<file path="config.mk">
export PLATFORM = asap7
export DESIGN_NAME = seg_digit_sequencer
export DESIGN_NICKNAME = d
export VERILOG_FILES = /design/src/rtl/seg_pkg.sv /design/src/rtl/seg_hex_decode.sv /design/src/rtl/seg_digit_sequencer.sv
export SDC_FILE = /design/constraint.sdc
export NUM_CORES = 1
export LEC_CHECK = 0
export BUFFER_PORTS_ARGS = -buffer_cell BUFx2_ASAP7_75t_R
export CORE_UTILIZATION = 50
export CORNER = TC
export CTS_BUF_LIST = BUFx2_ASAP7_75t_R
export DETAILED_ROUTE_END_ITERATION = 12
export PLACE_DENSITY = 0.68
export SETUP_SLACK_MARGIN = 20.0
export SYNTH_ARGS = -nofsm -noshare
export SYNTH_HDL_FRONTEND = slang
export SYNTH_HIERARCHICAL = 1
export SYNTH_MINIMUM_KEEP_SIZE = 0
export SYNTH_SLANG_ARGS = --single-unit
</file>
<file path="constraint.sdc">
# times in ps, capacitances in fF
create_clock -name clk -period 350 [get_ports clk]
set_clock_uncertainty 20 [all_clocks]
set_input_delay 17.5 -clock clk [delete_from_list [all_inputs] [get_ports clk]]
set_output_delay 17.5 -clock clk [all_outputs]
set_load 1 [all_outputs]
</file>
<file path="src/rtl/seg_pkg.sv">
// Shared types and constants for the segment digit sequencer: active-low
// 7-segment code type and the hex decode table, bit order {g,f,e,d,c,b,a}.
package seg_pkg;

    typedef logic [6:0] seg7_t;

    localparam seg7_t SEG_BLANK_ZERO = 7'b1000000;

    localparam seg7_t SEG_DECODE [16] = '{
        7'b1000000, 7'b1111001, 7'b0100100, 7'b0110000,
        7'b0011001, 7'b0010010, 7'b0000010, 7'b1111000,
        7'b0000000, 7'b0010000, 7'b0001000, 7'b0000011,
        7'b1000110, 7'b0100001, 7'b0000110, 7'b0001110
    };

endpackage

</file>
<file path="src/rtl/seg_hex_decode.sv">
// Combinational hex nibble to active-low 7-segment code; zero latency.
module seg_hex_decode
    import seg_pkg::*;
(
    input  logic [3:0] i_nib,
    output seg7_t      o_seg
);

    assign o_seg = SEG_DECODE[i_nib];

endmodule

</file>
<file path="src/rtl/seg_digit_sequencer.sv">
// Sliding window of NUM_DISPLAYS digits over a writable NUM_DIGITS sequence; hex is
// registered (step event -> pos +1 cycle -> hex +2). SEG_SEQ_AUTO_STEP_EN adds the prescaled auto step.
module seg_digit_sequencer
    import seg_pkg::*;
#(
    parameter int NUM_DIGITS   = 5,
    parameter int NUM_DISPLAYS = 1,
    parameter int PRESCALE     = 50_000_000
) (
    input  logic                          clk,
    input  logic                          reset,
    input  logic                          i_step,
    input  logic                          i_dir,
    input  logic                          i_auto_mode,
    input  logic                          i_wr_en,
    input  logic [3:0]                    i_wr_addr,
    input  logic [3:0]                    i_wr_data,
    output logic [$clog2(NUM_DIGITS)-1:0] o_pos,
    output logic [7*NUM_DISPLAYS-1:0]     o_hex
);

    localparam int PW = $clog2(NUM_DIGITS);

    logic                    r_step_q;
    logic                    w_step_evt;
    logic                    w_tick;
    logic                    w_adv;
    logic [PW-1:0]           r_pos;
    logic [3:0]              r_digits [NUM_DIGITS];
    logic [7*NUM_DISPLAYS-1:0] w_seg_all;
    logic [7*NUM_DISPLAYS-1:0] r_hex;

    assign w_step_evt = i_step & ~r_step_q;

    always_ff @(posedge clk) begin
        if (reset) r_step_q <= 1'b0;
        else       r_step_q <= i_step;
    end

`ifdef SEG_SEQ_AUTO_STEP_EN
    localparam int CW = (PRESCALE > 1) ? $clog2(PRESCALE) : 1;

    logic [CW-1:0] r_presc;

    assign w_tick = i_auto_mode && (r_presc == CW'(PRESCALE - 1));

    always_ff @(posedge clk) begin
        if (reset || !i_auto_mode || w_tick) r_presc <= '0;
        else                                 r_presc <= r_presc + CW'(1);
    end
`else
    logic w_unused;

    assign w_unused = i_auto_mode | (PRESCALE == 0);
    assign w_tick   = 1'b0;
`endif

    // A manual event and an auto tick landing together still move one position.
    assign w_adv = w_step_evt | w_tick;

    always_ff @(posedge clk) begin
        if (reset) begin
            r_pos <= '0;
        end else if (w_adv) begin
            if (i_dir) r_pos <= (r_pos == PW'(NUM_DIGITS - 1)) ? '0 : r_pos + PW'(1);
            else       r_pos <= (r_pos == '0) ? PW'(NUM_DIGITS - 1) : r_pos - PW'(1);
        end
    end

    always_ff @(posedge clk) begin
        for (int i = 0; i < NUM_DIGITS; i++) begin
            if (reset)
                r_digits[i] <= 4'h0;
            else if (i_wr_en && i_wr_addr == 4'(i))
                r_digits[i] <= i_wr_data;
        end
    end

    for (genvar k = 0; k < NUM_DISPLAYS; k++) begin : g_disp
        logic [PW:0] w_sum;
        logic [PW:0] w_idx;
        logic [3:0]  w_nib;
        seg7_t       w_seg;

        assign w_sum = {1'b0, r_pos} + (PW+1)'(k);
        assign w_idx = (w_sum >= (PW+1)'(NUM_DIGITS)) ? w_sum - (PW+1)'(NUM_DIGITS) : w_sum;

        always_comb begin
            w_nib = 4'h0;
            for (int i = 0; i < NUM_DIGITS; i++) begin
                if (w_idx == (PW+1)'(i)) w_nib = r_digits[i];
            end
        end

        seg_hex_decode u_dec (
            .i_nib (w_nib),
            .o_seg (w_seg)
        );

        assign w_seg_all[7*k +: 7] = w_seg;
    end

    always_ff @(posedge clk) begin
        if (reset) r_hex <= {NUM_DISPLAYS{SEG_BLANK_ZERO}};
        else       r_hex <= w_seg_all;
    end

    assign o_pos = r_pos;
    assign o_hex = r_hex;

endmodule

</file>
## Word-level counts from Yosys, hierarchy flattened

Memories as Yosys holds them, arrays and structs flattened. A register that Yosys moved wholly into a read port is not among the register bits.
Cells that the tools add are included.

- Bits in registers: 4
- Bits in writable memories: 20
- Bits in read-only memories: 112
- Input bits: 14
- Output and inout port bits: 10
- Logic and storage cells: 64
- Memories kept: 2

Memory list:

| name | words | bits a word | rd ports | clocked after Yosys merged registers in | write ports | RTL line | source |
|---|---|---|---|---|---|---|---|
| (name not given) | 16 | 7 | 1 | 1 | 0 | seg_hex_decode.sv:9 | `assign o_seg = SEG_DECODE[i_nib];` |
| r_digits | 5 | 4 | 5 | 0 | 5 | seg_digit_sequencer.sv:29 | `logic [3:0] r_digits [NUM_DIGITS];` |

- Add/sub/neg operators: 3
- Magnitude comparators: 1
- Equal/unequal tests: 9
- Mux-type cells: 31
- Bitwise operators: 8
- Reduce and logical (&&, ||, !) cells: 8

Operator list:

| kind | number |
|---|---|
| $mux W4 | 11 |
| $mux W1 | 17 |
| $eq A4 B2 Y1 const B | 4 |
| $mux W3 | 3 |
| $eq A4 B1 Y1 const B | 2 |
| $eq A4 B3 Y1 const B | 2 |
| $logic_not A4 Y1 | 2 |
| $logic_and A1 B1 Y1 | 5 |
| $not A4 Y5 | 1 |
| $or A1 B1 Y1 | 5 |
| $sub A3 B3 Y4 const B | 1 |
| $add A3 B1 Y3 const B | 1 |
| $eq A3 B3 Y1 const B | 1 |
| $ge A3 B3 Y1 const B | 1 |
| $logic_not A3 Y1 | 1 |
| $sub A3 B1 Y3 const B | 1 |
| $and A1 B1 Y1 | 1 |
| $not A1 Y1 | 1 |

## Logic depth before layout (Yosys ltp)

Gate-level depths: netlist (run 1).

- Depth in word-level cells: 9
- Gate-level depth with buffers: 11

## Hierarchy

The synthesis (run 1) kept the hierarchy.

By module, submodules not included:

| module | instances | cells an instance | area an instance (µm²) | seq. area each (µm²) |
|---|---|---|---|---|
| seg_digit_sequencer | 1 | 183 | 23.576 | 9.040 |
| seg_hex_decode | 1 | 32 | 3.149 | 0.000 |

## Worst setup path after synthesis (run 1)

OpenSTA, ideal clock, no wires.

- Path type: register to register
- From: register r_pos[2] (netlist: o_pos[2])
- To: register r_hex[0] (netlist: o_hex[0])
- Data arrival time: 313.6 ps
- Required time: 324.6 ps
- Setup slack: 11.1 ps
- Stages on the path, launching flop included: 11
- Path buffers: 2
- Period minus slack after synthesis: 338.9 ps
- Cells stage by stage: DFFHQNx1 -> BUFx12f -> BUFx12f -> XOR2x2 -> OAI22x1 -> AO221x1 -> INVx4 -> AND2x4 -> AO32x1 -> AO21x2 -> AND2x2

- Cells in the longest elaborated chain, start to end: 9
- Elaborated cells on any way between the ends: 14
- Those cells by class: 1 x add/sub; 1 x order compare; 4 x eq/ne; 6 x mux; 1 x bitwise; 1 x reduce/logical

Ends and longest elaborated chain:

| element | RTL line | source |
|---|---|---|
| from (decl) | seg_digit_sequencer.sv:28 | `logic [PW-1:0] r_pos;` |
| from (signal assigned) | seg_digit_sequencer.sv:65 | `if (i_dir) r_pos <= (r_pos == PW'(NUM_DIGITS - 1)) ? '0 : r_pos + PW'(1);` |
| from (signal assigned) | seg_digit_sequencer.sv:66 | `else r_pos <= (r_pos == '0) ? PW'(NUM_DIGITS - 1) : r_pos - PW'(1);` |
| $sub A3 B3 Y4 or $ge A3 B3 Y1 (tied branches) | seg_digit_sequencer.sv:86 | `assign w_idx = (w_sum >= (PW+1)'(NUM_DIGITS)) ? w_sum - (PW+1)'(NUM_DIGITS) : w_sum;` |
| $mux W4 * | seg_digit_sequencer.sv:86 |  |
| $logic_not A4 Y1 | seg_digit_sequencer.sv:91 | `if (w_idx == (PW+1)'(i)) w_nib = r_digits[i];` |
| $mux W4 (4 in series) | seg_digit_sequencer.sv:91 |  |
| $mux W4 * | seg_digit_sequencer.sv:91 |  |
| net g_disp[0].w_nib[2] | seg_digit_sequencer.sv:82 | `logic [3:0] w_nib;` |
| $not A4 Y5 (implied by the code) * | seg_hex_decode.sv:9 |  |
| to (decl) | seg_digit_sequencer.sv:31 | `logic [7*NUM_DISPLAYS-1:0] r_hex;` |

Mark *: on every way through the listed nets, which the timed path passes. The rest lies on a longest branch.
A chain may end at the register's enable or synchronous reset.

## Worst setup path after layout (run 1)

Ends and elaborated chain as after synthesis.

==> results of run 1 <==
[routing by layer]
layer	vias to the layer above	routed length (µm)	track usage, %
M1	832	-	-
M2	1016	184	14.2
M3	72	221	13.6
M4	9	27	2.39
M5	0	8	1.47
M6	0	0	0
M7	-	0	0
[kinds of logic (layout without fill, tap and decap cells)]
group | Yosys count | after routing | synth area share, %
adders and majority gates | 1 | 1 | 0.491
buffers and inverters | 49 | 99 | 13.9
AOI/OAI and AO/OA | 73 | 73 | 29.9
DFF | 31 | 31 | 33.8
xor gates and xnor gates | 4 | 4 | 2.40
and+or+nand+nor | 57 | 57 | 19.5
[worst max-delay path by stage]
stage | startpoint | endpoint | slack, ps | cells after the start
2_1_floorplan | o_pos[2] | o_hex[0] | 20 | 10
3_3_place_gp | o_pos[2] | o_hex[5] | 16 | 9
3_5_place_dp | o_pos[2] | o_hex[5] | 12 | 9
4_1_cts | o_pos[2] | o_hex[0] | 14 | 9
5_1_grt | o_pos[2] | o_hex[0] | 7 | 10
6_report | o_pos[2] | o_hex[0] | 15 | 8
[registers in the layout (all words and copies together) (netlist names)]
name,cells
r_step_q,1
r_digits,20
o_pos,3
o_hex,7
[layout by cell type, fill, tap and decap left out, types with 3 or more instances in the layout]
cell type	instances
OR5x1	3
OA211x2	8
OR2x2	5
OAI21x1	13
INVx1	28
OR3x1	3
NOR2x1	9
INVx2	7
AND2x2	13
NAND2x1	6
AO21x1	19
OA21x2	15
XOR2x2	3
BUFx2	47
OAI22x1	3
BUFx3	9
AO221x1	3
BUFx6f	5
DFFHQNx1	31
AO32x1	4
AND3x1	9
[final cells by class]
class	instances	area (µm²)	share of cell area [%]
tap	52	1.52	4.79
timing repair buffer	55	4.51	14.2
sequential	31	9.04	28.6
clock inverter	2	0.117	0.369
multi-input combinational	135	14.2	45.0
clock buffer	6	0.437	1.38
inverter	36	1.79	5.67
[what timing repair did]
item,4_1_cts,5_1_grt
pin swaps,3,3
endpoints found under the hold margin,23,0
resized for setup,4,3
endpoints found under the setup margin,7,7
setup buffers,2,1
hold buffers,19,0
cloned,0,0
[per-stage QoR]
stage / power, W / area [µm²] / cells / hold WS (ps)
3_5_place_dp: 0.000163 / 29.0 / 287 / 26.5
4_1_cts: 0.000219 / 31.4 / 316 / 2.13
3_3_place_gp: 0.000163 / 29.0 / 287 / 25.9
6_report: 0.000219 / 31.6 / 317 / 3.56
2_1_floorplan: 0.000156 / 26.7 / 215 / 4.53
5_1_grt: 0.000225 / 31.6 / 317 / 2.36
[where the power goes]
part           switching [W]  leakage (nW)  internal [W]
registers         0.00000217          6.83      0.000109
logic              0.0000256          25.3     0.0000273
clock network      0.0000358         0.512     0.0000188
total              0.0000636          32.7      0.000155
[worst reg2reg max path: stages, from the launching register on]
cell and delay [ps]:
DFFHQNx1 66, BUFx3 24, XNOR2x2 36, AO32x1 31
AO221x2 51, AND2x2 31, AO32x1 30, AO21x2 25
AND2x2 18
==> impl_metrics.toml, run 1 <==
[die]
row_count = 26
start_util_pct = 52.6
core_um2 = 50.8
die_h_um = 9.31
dieArea_um2 = 86.7
die_w_um = 9.31
ios = 24

[cts]
cts.sinks = 31
clock_path_buffers = 2
numCtsBuffers = 5
cts_tree = "built"
clk_pin_slew_ps = 30
htreeDepth = 2
worstSkewPairLatency_ps = 50
cts-root-buf = "BUFx2"

[min_path]
hold_path_end = "o_pos[2]"
worstHoldPathCells = 4
hold_class = "primary input to register"
min_from = "i_dir"

[global_route]
grt_max_degree = 15
gr-total-overflow = 0
grtUsageTotal_pct = 6.56
grt_pass1_wl_um = 753
grt_pass1_vias = 1790

[synthesis]
synthArstFlopShare_pct = 0
seq_area_frac_synth_pct = 33.8
ys_types = 34
synth_cells = 215
synth_common_cells = "DFFHQNx1 (31), INVx1 (29), AO21x1 (19)"
ys_seq_elements = 31
synth_most_common_cell = "DFFHQNx1"
yosys_warnings = 33
synth_area_per_cell_um2 = 0.124
synth_top_area_cell = "DFFHQNx1"
synth_area_um2 = 26.7
synth_top_cell_area_share_pct = 33.8
synthTopCellsByArea = "DFFHQNx1 (34%), AO21x1 (6.2%), OA21x2 (5.7%)"
syn_nets = 229
ys.flop_type = "DFFHQNx1"

[sta]
hold_violations = 0
fin_crit_ps = 335
worst_slew_pin_slew_ps = 80.5
period_share_pct = 95.7
maxSlewViolCount = 0
layout_setup_ws_ps = 15.1
finalSetupTns_ps = 0
final-setup-viol-count = 0
fmax_mhz = 2990
rsz0062_at_grt = "true"
max_slew_margin_pct = 74.9

[worst_setup_path]
worstSetupPathType = "register to register"
max_stage_delay_ps = 66
r2r-start = "o_pos[2]"
start_kind = "register"
cp_num_buf_inv = 1
arrival_ps = 363
r2r_setup_slack_ps = 15
end_kind = "register"
crit_path_cell_trace = "BUFx3, XNOR2x2, AO32x1, AO221x2, AND2x2, AO32x1, AO21x2, AND2x2"
reg2regPathDepth = 8
crit_path_max_fanout = 8
cpLargestDelayFamily = "compound AO/OA/AOI/OAI gates"
reg2reg_to = "o_hex[0]"
required_ps = 378
crit_slowest_cell = "DFFHQNx1"

[outcome]
outcome = "finished, final reports clean"

[cells_and_area]
antenna_cells = 0
fillers = 269
drive_above_1_share_pct = 47.9
fin_nets = 278
syn2layout_area_growth_pct = 18.3
post-route-util_pct = 62.3

[drt]
drcViolationCount = 0
routed_wl_um = 441
drt-vias-per-instance = 6.09
vias = 1929
drt-initial-drc-count = 27
drt-pass1-iter-count = 4
ant_nets = 0
wl_per_cell_um = 1.39

[pwr]
power.leakage_nw = 32.7
ir_drop_mv = 1.67
cellPowerDensity_nw_per_um2 = 6920

[place]
routabilityCongestion = 0.508
portBuffers = 22
hpwl_um = 328
place_ws_ps = 12.1

[job]
max_cap_viol_count = 0
No activity file was read; power rests on OpenSTA's default activity.
==> run 2, diff against run 1 <==
REMOVE_ABC_BUFFERS = 1   (was default)
==> run 2 against run 1 <==
Against the previous run: total power is 0.36% higher; clock power hardly changed; die area stayed put; register-to-register slack better by 2 ps; final cell count is 0.63% higher; combinational power is 0.8% higher; via count is 1.5% higher.
==> impl_metrics.toml, run 2 (same netlist as run 1, synthesis figures left out) <==
[outcome]
outcome = "finished, final reports clean"

[drt]
ant_nets = 0
drt-pass1-iter-count = 3
drt-initial-drc-count = 29
wl_per_cell_um = 1.42
drcViolationCount = 0
drt-vias-per-instance = 6.13
routed_wl_um = 452
vias = 1957

[global_route]
grtUsageTotal_pct = 6.77
grt_pass1_vias = 1787
grt_max_degree = 14
gr-total-overflow = 0
grt_pass1_wl_um = 768

[cts]
cts-root-buf = "BUFx2"
cts_tree = "built"
htreeDepth = 2
numCtsBuffers = 5
clk_pin_slew_ps = 30
cts.sinks = 31
worstSkewPairLatency_ps = 50
clock_path_buffers = 2

[worst_setup_path]
crit_slowest_cell = "DFFHQNx1"
max_stage_delay_ps = 58
crit_path_max_fanout = 10
cp_num_buf_inv = 3
start_kind = "register"
end_kind = "register"
worstSetupPathType = "register to register"
cpLargestDelayFamily = "compound AO/OA/AOI/OAI gates"
crit_path_cell_trace = "BUFx6f, XNOR2x2, AO32x1, AO221x2, INVx4, BUFx3, MAJx2, AO21x1, AND2x2"
required_ps = 372
arrival_ps = 354

[cells_and_area]
antenna_cells = 0
fin_nets = 280
final_common_cell = "BUFx2"
drive_above_1_share_pct = 46.8
largest_reg_flops = 20
largest-register = "r_digits"
final_area_um2 = 31.4
syn2layout_area_growth_pct = 17.5
layout_common_cells = "BUFx2 (45), DFFHQNx1 (30), INVx1 (29)"

[place]
routabilityCongestion = 0.536
hpwl_um = 334
placed_area_um2 = 28.9
portBuffers = 22

[pwr]
cellPowerDensity_nw_per_um2 = 6990
ir_drop_mv = 1.70
power.leakage_nw = 32.0
p_total_w = 0.000220

[die]
die_w_um = 9.31
dieArea_um2 = 86.7
start_util_pct = 52.6
core_um2 = 50.8
ios = 24
die_h_um = 9.31
row_count = 26

[sta]
hold_violations = 0
period_share_pct = 95.0
finalSetupTns_ps = 0
max_slew_margin_pct = 73.7
maxSlewViolCount = 0
final-setup-viol-count = 0
fmax_mhz = 3010
rsz0062_at_grt = "true"
worst_slew_pin_slew_ps = 84.2
fin_crit_ps = 333

[job]
max_cap_viol_count = 0

[min_path]
hold_class = "primary input to register"
==> run 2: cell count changes in the layout (fill, tap and decap cells not counted), moves of 2 or more <==
| cell | before | now |
|---|---|---|
| BUFx2 | 47 | 45 |
| INVx2 | 7 | 5 |
| AND3x1 | 9 | 12 |
| BUFx3 | 9 | 17 |
| BUFx6f | 5 | 1 |
| AND3x2 | 2 | 0 |
==> run 2: final timing paths <==
| check | startpoint | endpoint | slack [ps] | cells after the start |
|---|---|---|---|---|
| max | o_pos[2] | o_hex[5] | 17 | 9 |
| max reg2reg | o_pos[2] | o_hex[5] | 17 | 9 |
| min | i_dir | o_pos[2] | 4 | 4 |
| min reg2reg | r_digits[0][1] | r_digits[0][1] | 46 | 2 |
==> run 2: layout make-up <==
cell class | instances | area [µm²]
Multi-Input combinational cell | 135 | 14.0
Tap cell | 52 | 1.52
Inverter | 36 | 1.79
Sequential cell | 31 | 9.05
Timing Repair Buffer | 57 | 4.48
Clock buffer | 6 | 0.437
Clock inverter | 2 | 0.117
Fill cell | 306 | 19.4
==> run 2: worst min-delay path, cell delays in order <==
cell and delay [ps]:
BUFx2 21, AO21x1 20, OA211x2 23, AOI21x1 9
==> run 2: timing repair <==
item | CTS | global route
setup endpoints to repair | 7 | 6
resized for setup | 2 | 1
pin swaps | 0 | 1
endpoints found under the hold margin | 23 | 1
setup buffers | 2 | 5
hold buffers | 16 | 1
==> run 2: where the power goes <==
part           internal, W  switching (W)
combinational    0.0000277      0.0000256
sequential        0.000109     0.00000254
clock            0.0000188      0.0000357
==> run 2: per-stage QoR <==
| step | util (%) | cells | hold WS, ps | worst slack, ps |
|---|---|---|---|---|
| 5_1_grt | 61.8 | 319 | 0.120 | 13.0 |
| 2_1_floorplan | - | 202 | -7.79 | -43.7 |
| 3_3_place_gp | 57.0 | 287 | 26.0 | 6.49 |
| 3_5_place_dp | 57.0 | 287 | 26.1 | 4.72 |
| 6_report | 61.8 | 319 | 3.68 | 17.5 |
| 4_1_cts | 60.8 | 313 | 0.317 | 18.7 |
==> run 2: routing by layer <==
layer	part of all wire [%]	global-route usage (%)	wire, µm
M7	0	0	0
M6	0	0	0
M5	1.8	1.71	8
M4	6.6	2.53	30
M3	49	13.3	220
M2	42	15.3	192
